===== config.mk =====
export PLATFORM = ihp-sg13g2
export DESIGN_NAME = pc_sequencer
export DESIGN_NICKNAME = d
export VERILOG_FILES = /design/src/rtl/pc_sequencer_pkg.sv /design/src/rtl/pc_sequencer.sv
export SDC_FILE = /design/constraint.sdc
export NUM_CORES = 1
export LEC_CHECK = 0
export BUFFER_PORTS_ARGS = -buffer_cell sg13g2_buf_2
export CAP_MARGIN = 20
export CORE_MARGIN = 20
export CORE_UTILIZATION = 50
export DETAILED_ROUTE_END_ITERATION = 6
export GPL_TIMING_DRIVEN = 0
export PLACE_DENSITY = 0.79
export RECOVER_POWER = 50
export SLEW_MARGIN = 20
export SYNTH_ARGS = -nofsm -noshare
export SYNTH_HDL_FRONTEND = slang
export SYNTH_SLANG_ARGS = --single-unit

===== constraint.sdc =====
create_clock -name clk -period 1.5 [get_ports clk]
set_clock_uncertainty 0.05 [all_clocks]
set_input_delay 0.3 -clock clk [delete_from_list [all_inputs] [get_ports clk]]
set_output_delay 0.3 -clock clk [all_outputs]
set_load 0.01 [all_outputs]

===== src/rtl/pc_sequencer_pkg.sv =====
// ----------------------------------------------------------------------------
// pc_sequencer_pkg
//
// Shared CPU definitions for the instruction-fetch PC sequencer. The reset
// and exception-vector constants are also consumed by CP0, so they live here
// rather than inside the sequencer.
//
// Contents:
//   CPU_RESET_PC       - address fetched first after reset
//   CPU_EXC_VECTOR     - common exception entry address
//   PC_STEP            - sequential fetch increment (one 32-bit word)
//   pc_seq_state_e     - sequencer state encoding (RUN / PEND / DRAIN)
//   pick_exc_target()  - exception-vs-eret redirect priority
// ----------------------------------------------------------------------------
package pc_sequencer_pkg;

    localparam logic [31:0] CPU_RESET_PC   = 32'h0040_0000;
    localparam logic [31:0] CPU_EXC_VECTOR = 32'h0040_0004;
    localparam logic [31:0] PC_STEP        = 32'h0000_0004;

    // RUN   : normal sequential / redirected fetch
    // PEND  : branch accepted, its delay slot has not fired yet
    // DRAIN : exception/eret redirect waits for the in-flight fetch
    typedef enum logic [1:0] {
        RUN   = 2'd0,
        PEND  = 2'd1,
        DRAIN = 2'd2
    } pc_seq_state_e;

    // An exception always beats an eret committing in the same cycle.
    function automatic logic [31:0] pick_exc_target(
        input logic        exc_req,
        input logic [31:0] epc,
        input logic [31:0] exc_vector
    );
        return exc_req ? exc_vector : epc;
    endfunction

endpackage


===== src/rtl/pc_sequencer.sv =====
// ----------------------------------------------------------------------------
// pc_sequencer
//
// Owns the program counter of the 5-stage MIPS pipeline and sequences
// instruction fetch. The next PC is chosen between sequential +4, a branch
// redirect resolved in ID, exception entry and eret return. Single
// delay-slot semantics are kept across ID stalls and a variable-latency
// instruction memory: a redirect only takes effect once the delay-slot word
// has actually been handed to IF/ID.
//
// Ports:
//   clk           in   clock, all state updates on the rising edge
//   rst_n         in   synchronous active-low reset
//   stall_id      in   hazard unit holds IF/ID, fetched word not consumed
//   id_valid      in   ID holds a real instruction
//   is_branch     in   ID instruction redirects the PC
//   branch_pc     in   redirect target from the branch resolver
//   exc_req       in   precise exception raised this cycle
//   eret_req      in   eret committing this cycle
//   epc           in   eret return address
//   imem_req      out  fetch request
//   imem_addr     out  fetch address (== pc)
//   imem_ready    in   instruction word valid for imem_addr this cycle
//   delay_slot_pc out  current pc, fed back to the branch resolver
//   if_valid      out  IF/ID latches the fetched word this cycle
//   if_id_flush   out  IF/ID loads a bubble this cycle
// ----------------------------------------------------------------------------
module pc_sequencer
    import pc_sequencer_pkg::*;
#(
    parameter logic [31:0] RESET_PC   = CPU_RESET_PC,
    parameter logic [31:0] EXC_VECTOR = CPU_EXC_VECTOR
) (
    input  logic        clk,
    input  logic        rst_n,
    input  logic        stall_id,
    input  logic        id_valid,
    input  logic        is_branch,
    input  logic [31:0] branch_pc,
    input  logic        exc_req,
    input  logic        eret_req,
    input  logic [31:0] epc,
    output logic        imem_req,
    output logic [31:0] imem_addr,
    input  logic        imem_ready,
    output logic [31:0] delay_slot_pc,
    output logic        if_valid,
    output logic        if_id_flush
);

    // ------------------------------------------------------------------
    // State
    // ------------------------------------------------------------------
    pc_seq_state_e state_q, state_d;
    logic [31:0]   pc_q, pc_d;
    logic [31:0]   pend_pc_q, pend_pc_d;
    logic          pend_valid_q, pend_valid_d;
    logic          req_en_q, req_en_d;

    // ------------------------------------------------------------------
    // Decoded events
    // ------------------------------------------------------------------
    logic        exc_any;
    logic [31:0] exc_target;
    logic        fire;
    logic        br_acc;
    logic        flush;

    always_comb begin
        exc_any    = exc_req | eret_req;
        exc_target = pick_exc_target(exc_req, epc, EXC_VECTOR);

        // In DRAIN the returning word belongs to the abandoned stream and is
        // never delivered to IF/ID.
        fire   = req_en_q & imem_ready & ~stall_id & (state_q != DRAIN);

        // Branches are only accepted from RUN; in PEND the delay slot has not
        // left IF yet, so nothing in ID can be a new branch.
        br_acc = id_valid & is_branch & ~stall_id & (state_q == RUN);

        // Flush is qualified by rst_n so a reset cycle never emits a bubble
        // request, and suppressed in DRAIN where IF/ID was already flushed.
        flush  = rst_n & exc_any & (state_q != DRAIN);
    end

    // ------------------------------------------------------------------
    // Outputs
    // ------------------------------------------------------------------
    always_comb begin
        imem_req      = req_en_q;
        imem_addr     = pc_q;
        delay_slot_pc = pc_q;
        if_id_flush   = flush;
        // A word fetched in the same cycle as an exception must not enter ID.
        if_valid      = fire & ~flush;
    end

    // ------------------------------------------------------------------
    // Next-PC mux and FSM
    // ------------------------------------------------------------------
    always_comb begin
        state_d      = state_q;
        pc_d         = pc_q;
        pend_pc_d    = pend_pc_q;
        pend_valid_d = pend_valid_q;
        req_en_d     = 1'b1;

        if (exc_any) begin
            // Exception/eret overrides any pending branch target. If the
            // current fetch has completed we can redirect immediately,
            // otherwise wait in DRAIN for the memory to let go.
            pend_pc_d    = exc_target;
            pend_valid_d = 1'b0;
            if (imem_ready) begin
                pc_d    = exc_target;
                state_d = RUN;
            end else begin
                state_d = DRAIN;
            end
        end else begin
            case (state_q)
                RUN: begin
                    if (br_acc && fire) begin
                        // Word fired this cycle is the delay slot.
                        pc_d = branch_pc;
                    end else if (br_acc) begin
                        pend_pc_d    = branch_pc;
                        pend_valid_d = 1'b1;
                        state_d      = PEND;
                    end else if (fire) begin
                        pc_d = pc_q + PC_STEP;
                    end
                end

                PEND: begin
                    if (fire && pend_valid_q) begin
                        pc_d         = pend_pc_q;
                        pend_valid_d = 1'b0;
                        state_d      = RUN;
                    end
                end

                DRAIN: begin
                    if (imem_ready) begin
                        pc_d    = pend_pc_q;
                        state_d = RUN;
                    end
                end

                default: begin
                    state_d      = RUN;
                    pend_valid_d = 1'b0;
                end
            endcase
        end
    end

    always_ff @(posedge clk) begin
        if (!rst_n) begin
            state_q      <= RUN;
            pc_q         <= RESET_PC;
            pend_pc_q    <= 32'h0;
            pend_valid_q <= 1'b0;
            req_en_q     <= 1'b0;
        end else begin
            state_q      <= state_d;
            pc_q         <= pc_d;
            pend_pc_q    <= pend_pc_d;
            pend_valid_q <= pend_valid_d;
            req_en_q     <= req_en_d;
        end
    end

endmodule


==> results of run 1 <==
[sequential cells by signal, summed over array words and instances, names as in the netlist]
register / cells
state_q: 2
imem_req: 1
delay_slot_pc: 32
pend_pc_q: 32
pend_valid_q: 1
[synthesized netlist by cell type]
cell type,count,area [um^2]
xor2_1,6,87.1
buf_8,7,165
a21o_1,19,241
nand3b_1,5,63.5
nor3_1,43,390
a221oi_1,22,319
a21oi_1,99,898
mux2_1,5,90.7
buf_2,13,118
nor3_2,2,32.7
inv_1,25,136
and2_1,44,399
nor2_2,3,32.7
tiehi,1,7.26
or4_1,1,14.5
nor2_1,61,443
nand3_1,15,136
nand2_1,23,167
nand2b_1,5,45.4
nor2b_1,7,63.5
a22oi_1,14,152
dfrbpq_1,68,3330
or2_1,3,27.2
xnor2_1,13,189
buf_1,65,472
and4_1,2,29.0
nor4_2,3,65.3
nor4_1,5,54.4
nand4_1,17,185
o21ai_1,45,408
and3_1,8,102
buf_4,10,145
[power by group through the flow]
| stage | combinational [W] | clock, W | sequential [W] |
|---|---|---|---|
| final | 0.000744 | 0.00142 | 0.00260 |
| after global routing | 0.000797 | 0.00149 | 0.00261 |
| after CTS | 0.000678 | 0.00141 | 0.00260 |
| after detailed placement | 0.000644 | 0 | 0.00262 |
| after global placement | 0.000601 | 0 | 0.00262 |
| after floorplan | 0.000350 | 0 | 0.00262 |
[layer usage]
| metal | up-vias | GRT usage, % | wire (um) |
|---|---|---|---|
| Metal4 | 24 | 1.20 | 3930 |
| Metal1 | 2920 | - | - |
| Metal3 | 578 | 19.1 | 12400 |
| Metal2 | 2875 | 32.3 | 14000 |
| Metal5 | - | 0.401 | 322 |
[timing repair]
action,in CTS,in global routing
pin swaps,27,48
gates resized for setup,58,60
setup buffers,36,29
hold endpoints to repair,0,1
hold buffers,0,1
endpoints found under the setup margin,62,60
[cell families after synthesis]
logic type / after synthesis / share of synthesized area [%]
AND/OR/NAND/NOR: 247 / 25.0
AO/OA/AOI/OAI: 199 / 22.4
buffers and inverters: 120 / 11.5
flip-flops: 68 / 37.0
XOR/XNOR: 19 / 3.06
multiplexers: 5 / 1.01
other: 1 / 0.0806
[how the worst min path moves through the flow]
stage                                          start                          to  slack, ns
after detailed placement  pend_pc_q[29]$_SDFFE_PN0P_  pend_pc_q[29]$_SDFFE_PN0P_       0.25
after global routing                      imem_ready     state_q[1]$_SDFFE_PN0P_       0.11
after floorplan            pend_pc_q[7]$_SDFFE_PN0P_   pend_pc_q[7]$_SDFFE_PN0P_       0.23
after CTS                                      rst_n            imem_req$_DFF_P_       0.01
after global placement     pend_pc_q[8]$_SDFFE_PN0P_   pend_pc_q[8]$_SDFFE_PN0P_       0.24
final                                     imem_ready     state_q[1]$_SDFFE_PN0P_       0.13
[worst max-delay path: stages, from the launching register on]
cell and delay, ns:
dfrbpq_2 0.20, nand4_1 0.14, buf_2 0.12, buf_2 0.09
buf_2 0.08, nor3_2 0.14, nand4_1 0.22, xor2_1 0.17
a221oi_1 0.16, or2_1 0.11
[cells in the final DEF (no fill, tap or decap), types with 6 or more instances in the layout]
cell      synthesis  final
buf_2            13    164
buf_1            65    127
a21oi_1          99     97
tiehi             1     68
nor2_1           61     61
dfrbpq_1         68     54
o21ai_1          45     45
and2_1           44     43
nor3_1           43     39
inv_1            25     36
buf_8             7     32
a221oi_1         22     22
a21o_1           19     19
nand2_1          23     18
nand4_1          17     17
buf_4            10     16
nand3_1          15     15
a22oi_1          14     14
dfrbpq_2          0     14
xnor2_1          13     13
and3_1            8      8
xor2_1            6      6
nor4_2            3      6
nor3_2            2      6
[through the flow]
step	hold slack, ns	instance area, um^2	TNS [ns]
after floorplan	0.232	9500	0
after global placement	0.242	10700	-3.44
after detailed placement	0.246	11000	-23.09
after CTS	0.0126	11900	0
after global routing	0.109	12400	-1.79
final	0.126	12400	-0.339
[final cells by class]
| class | instances | area (um^2) |
|---|---|---|
| inverters | 25 | 138 |
| clock inverters | 12 | 65.3 |
| tie cells | 68 | 494 |
| clock buffers | 17 | 392 |
| fillers | 810 | 4830 |
| multi-input cells | 470 | 4740 |
| flip-flops and latches | 68 | 3360 |
| plain buffers | 87 | 876 |
| repair buffers | 240 | 2330 |
==> metrics.md, run 1 <==
| Metric | Value |
|---|---|
| Clock sinks | `around 70` |
| Final min period | `about 1.6 ns` |
| Final WS setup | `-0.0942 ns` |
| Share of post-route cells with drive strength above 1 | `25.9%` |
| Critical path capture point | `delay_slot_pc[23]$_SDFFE_PN0P_` |
| Vias post-DR | `roughly 6400` |
| Residual DRC | `0` |
| Die height | `174 um` |
| Clock latency on the worst-skew pair | `roughly 0.34 ns` |
| Clk pin slew, worst setup/hold paths | `~0.04 ns` |
| Number of diodes | `0` |
| Seq pwr share | `54.7%` |
| Post-synthesis register bit count | `between 60 and 70` |
| Drt initial violations | `632` |
| Root Driver | `buf_4` |
| Pwr dens | `just under 400 mW/mm^2` |
| Final non-filler cell total | `987` |
| CTS tree | `built` |
| # H-tree levels | `4` |
| Max Cap Viol | `0` |
| Internal power | `0.00370 W` |
| PortBufs | `135` |
| Row count | `34` |
| DPL Wire Length | `22700 um` |
| Worst-margin pin slew | `~0.41 ns` |
| Full die area | `0.0304 mm^2` |
| Area Growth Syn to Fin | `37.4%` |
| Cells after Synth | `659` |
| Crit end category | `register` |
| Worst r2r src | `delay_slot_pc[8]$_SDFFE_PN0P_` |
| NetSw | `0.00106 W` |
| Req. time, crit path | `1.68 ns` |
| Core ar. | `0.0172 mm^2` |
| Type of element launching the critical path | `register` |
| Register area share after synthesis | `37.0%` |
| RSZ-0062 raised after global routing | `yes` |
| Synth cell types | `32` |
| Post-DR wirelength/cell | `31.0 um` |
| Worst slack, placed | `-0.707 ns` |
| Final period utilization | `106%` |
| Tightest Hold Check Type | `in -> reg` |
| Placed cells | `904` |
| R2R cell count | `9` |
| GRT Total Usage | `12.8%` |
| Status | `finished with violations` |
| Pins over their fanout limit | `1` |
| Final ANT Viol Nets | `0` |
| Core Util, Final | `a little under three quarters` |
| FMAX | `627 MHz` |
| Synthesized area per cell | `13.7 um^2` |
| P_leak | `390 nW` |
| Fin. max-slew vios | `0` |
| Switching share of power | `22.3%` |
| Syn. warnings | `1` |
| Global-route wire length before repair | `43600 um` |
| Relative slew slack | `83.5%` |
| Hold depth | `3` |
| CP Max Fanout | `4` |
| First drt pass iteration count | `4` |
| TAP cells | `0` |
| Routability cong. | `0.529` |
| Ports | `139` |
| Die width | `174 um` |
| Peak VDD IR | `13100 uV` |
| Starting density of the core | `52.4%` |
| DR vias/cell | `6.48` |
| Fin nets | `1049` |
| Largest net degree at the start of global routing | `17` |
| Crit Path Class | `reg -> reg` |
| Flop2flop setup slack | `-0.09 ns` |
| Gr ovfl total | `0` |
| Total design power | `0.00476 W` |
| Synthesized area | `about 0.009 mm^2` |
| Clk pwr share | `29.7%` |
| Worst Setup SP | `delay_slot_pc[8]$_SDFFE_PN0P_` |
| Final wirelength | `30600 um` |
| Initial antenna violation count | `0` |
| Violated checks | `max-fanout violations, negative setup slack` |
| Crit path DAT | `1.77 ns` |
| Inserted Clock Buffers | `17` |
| Combinational Power Share | `15.6%` |
| Final setup fails | `10` |
| Hold Vio Cnt, Final | `0` |
| RR Endpoint | `delay_slot_pc[23]$_SDFFE_PN0P_` |
| Max Root-Sink Buffers | `2` |
| Vias in the first global route | `5989` |
Note: power is estimated with default switching activity, not from simulation.
==> run 2, diff against run 1 <==
--- a/config.mk
+++ b/config.mk
@@ -8,10 +8,11 @@
 export BUFFER_PORTS_ARGS = -buffer_cell sg13g2_buf_2
 export CAP_MARGIN = 20
 export CORE_MARGIN = 20
-export CORE_UTILIZATION = 50
+export CORE_UTILIZATION = 51
+export CTS_BUF_LIST = sg13g2_buf_4
 export DETAILED_ROUTE_END_ITERATION = 6
 export GPL_TIMING_DRIVEN = 0
-export PLACE_DENSITY = 0.79
+export PLACE_DENSITY = 0.8
 export RECOVER_POWER = 50
 export SLEW_MARGIN = 20
 export SYNTH_ARGS = -nofsm -noshare
==> metrics.md, run 2 (same netlist as run 1, synthesis figures left out) <==
| Metric | Value |
|---|---|
| CTS tree | `built (unchanged)` |
| Crit Path Class | `reg -> reg (unchanged)` |
| Pins over their fanout limit | `1 (unchanged)` |
| Final wirelength | `30200 um (was 30600 um)` |
| Number of diodes | `0 (unchanged)` |
| Fin nets | `1044 (was 1049)` |
| Final setup fails | `13 (was 10)` |
| GRT Total Usage | `12.4% (was 12.8%)` |
| Clk pwr share | `22.2% (was 29.7%)` |
| Setup TNS | `-0.670 ns (was -0.339 ns)` |
| First drt pass iteration count | `5 (was 4)` |
| Placed inst area | `0.0110 mm^2 (unchanged)` |
| Final period utilization | `107% (was 106%)` |
| CP max-delay cell | `a221oi_1 (was nand4_1)` |
| Multi-input logic area | `0.00474 mm^2 (about the same)` |
| Internal power | `0.00331 W (was 0.00370 W)` |
| Final ANT Viol Nets | `0 (unchanged)` |
| Register Area | `0.00336 mm^2 (unchanged)` |
| # H-tree levels | `4 (unchanged)` |
| Worst-margin pin slew | `0.375 ns (was 0.414 ns)` |
| Ports | `139 (unchanged)` |
| Min Hold Slack | `0.0839 ns (was 0.126 ns)` |
| Status | `finished with violations (unchanged)` |
| Critical Path Max Stage Delay | `0.24 ns (was 0.22 ns)` |
| Final min period | `1.61 ns (was 1.59 ns)` |
| Final WS setup | `-0.108 ns (was -0.0942 ns)` |
| FMAX | `622 MHz (was 627 MHz)` |
| Die height | `173 um (was 174 um)` |
| Flop2flop setup slack | `-0.11 ns (was -0.09 ns)` |
| Drt initial violations | `621 (was 632)` |
| Starting density of the core | `52.9% (was 52.4%)` |
| Area Growth Syn to Fin | `37.0% (was 37.4%)` |
| Global-route wire length before repair | `41800 um (was 43600 um)` |
| Clk pin slew, worst setup/hold paths | `0.05 ns (was 0.04 ns)` |
| Residual DRC | `0 (unchanged)` |
| Root Driver | `buf_4 (unchanged)` |
| Hold Vio Cnt, Final | `0 (unchanged)` |
| Worst path cell trace | `nand4_1 > buf_2 > nor4_2 > buf_2 > nand4_1 > xnor2_1 > a221oi_1 > a21oi_1 (was nand4_1 > buf_2 > buf_2 > buf_2 > nor3_2 > nand4_1 > xor2_1 > a221oi_1 > or2_1)` |
| Share of post-route cells with drive strength above 1 | `26.2% (was 25.9%)` |
| Most common cell after layout, fill and taps aside | `buf_2 (unchanged)` |
| Highest-count cells in the layout ignoring fill and taps | `160 x buf_2, 123 x buf_1, 94 x a21oi_1 (was 164 x buf_2, 127 x buf_1, 97 x a21oi_1)` |
| Max Root-Sink Buffers | `2 (unchanged)` |
| Hold depth | `1 (was 3)` |
| Relative slew slack | `85.1% (was 83.5%)` |
| Max Cap Viol | `0 (unchanged)` |
| Combinational Power Share | `17.3% (was 15.6%)` |
| NetSw | `0.000993 W (was 0.00106 W)` |
| Vias in the first global route | `5780 (was 5989)` |
| Violated checks | `max-fanout violations, negative setup slack (unchanged)` |
| Gr ovfl total | `0 (unchanged)` |
| Routability cong. | `0.558 (was 0.529)` |
| Largest net degree at the start of global routing | `17 (unchanged)` |
| Row count | `34 (unchanged)` |
| Post-DR wirelength/cell | `30.7 um (was 31.0 um)` |
| Crit path DAT | `1.73 ns (was 1.77 ns)` |
| DPL Wire Length | `22500 um (was 22700 um)` |
| HP Start | `rst_n (was imem_ready)` |
| Vias post-DR | `6411 (was 6397)` |
| PortBufs | `135 (unchanged)` |
| Clock sinks | `68 (unchanged)` |
| RSZ-0062 raised after global routing | `yes (unchanged)` |
| Inserted Clock Buffers | `17 (unchanged)` |
| Req. time, crit path | `1.62 ns (was 1.68 ns)` |
| Tightest Hold Check Type | `in -> reg (unchanged)` |
| DR vias/cell | `6.53 (was 6.48)` |
| Worst r2r src | `delay_slot_pc[8]$_SDFFE_PN0P_ (unchanged)` |
| Clock latency on the worst-skew pair | `0.30 ns (was 0.34 ns)` |
| Total design power | `0.00430 W (was 0.00476 W)` |
| Full die area | `0.0299 mm^2 (was 0.0304 mm^2)` |
| Fin area | `0.0123 mm^2 (was 0.0124 mm^2)` |
| Peak VDD IR | `9330 uV (was 13100 uV)` |
| Fin. max-slew vios | `0 (unchanged)` |
| Filler cells | `786 (was 810)` |
| P_leak | `384 nW (was 390 nW)` |
| Die width | `173 um (was 174 um)` |
| Switching share of power | `23.1% (was 22.3%)` |
| Initial antenna violation count | `0 (unchanged)` |
| Type of element launching the critical path | `register (unchanged)` |
| Core ar. | `0.0170 mm^2 (was 0.0172 mm^2)` |
| Pwr dens | `349 mW/mm^2 (was 384 mW/mm^2)` |
| TAP cells | `0 (unchanged)` |
| Worst Setup SP | `delay_slot_pc[8]$_SDFFE_PN0P_ (unchanged)` |
| CP Max Fanout | `6 (was 4)` |
| Crit end category | `register (unchanged)` |
| Seq pwr share | `60.5% (was 54.7%)` |
| Core Util, Final | `72.5% (was 71.9%)` |
| R2R cell count | `8 (was 9)` |
[run 2: changes by cell type in the layout (fill, tap and decap cells not counted), sizes merged]
cell         delta
dlygate4sd3     -1
buf             -4
[run 2: repair_timing]
| action | CTS | global route |
|---|---|---|
| gates resized for setup | 59 | 70 |
| hold buffers | 0 | 0 |
| pin swaps | 20 | 55 |
| gates cloned | 0 | 0 |
| endpoints found under the setup margin | 62 | 59 |
| setup buffers | 22 | 38 |
[run 2: power groups by stage]
stage	logic, W	clock network [W]	registers, W
after floorplan	0.000350	0	0.00262
after detailed placement	0.000641	0	0.00262
final	0.000745	0.000953	0.00260
after global routing	0.000794	0.00102	0.00261
after CTS	0.000676	0.000934	0.00259
after global placement	0.000598	0	0.00262
[run 2: final cells by class]
type                    instances  area share [%]
multi-input cells             470            38.4
flip-flops and latches         68            27.2
repair buffers                236            19.3
plain buffers                  86            7.44
tie cells                      68            4.00
clock buffers                  17            2.00
inverters                      25            1.10
clock inverters                12           0.529
[run 2: path summary, 6_finish.rpt]
path,to
setup / recovery,delay_slot_pc[20]$_SDFFE_PN0P_
hold / removal,imem_req$_DFF_P_
setup reg to reg,delay_slot_pc[20]$_SDFFE_PN0P_
hold reg to reg,pend_pc_q[28]$_SDFFE_PN0P_
[run 2: per-layer routing]
layer	wire, um	GRT usage [%]
Metal5	120	0
Metal2	13600	31.3
Metal3	12600	18.9
Metal4	3880	0.928
[run 2: worst max-delay path: cells and delay by family (launching register included)]
kind                      cells  cell delay, ns
AOI/OAI and AO/OA             2            0.35
DFF                           1            0.23
buffers and inverters         2            0.27
and+or+nand+nor               3            0.44
xor gates and xnor gates      1            0.15
[run 2: metrics by stage]
| step | std cells | worst slack (ns) |
|---|---|---|
| after detailed placement | 904 | -0.707 |
| after floorplan | 726 | 0.0592 |
| after global routing | 982 | -0.187 |
| after global placement | 861 | -0.161 |
| after CTS | 954 | -0.0574 |
| final | 982 | -0.108 |
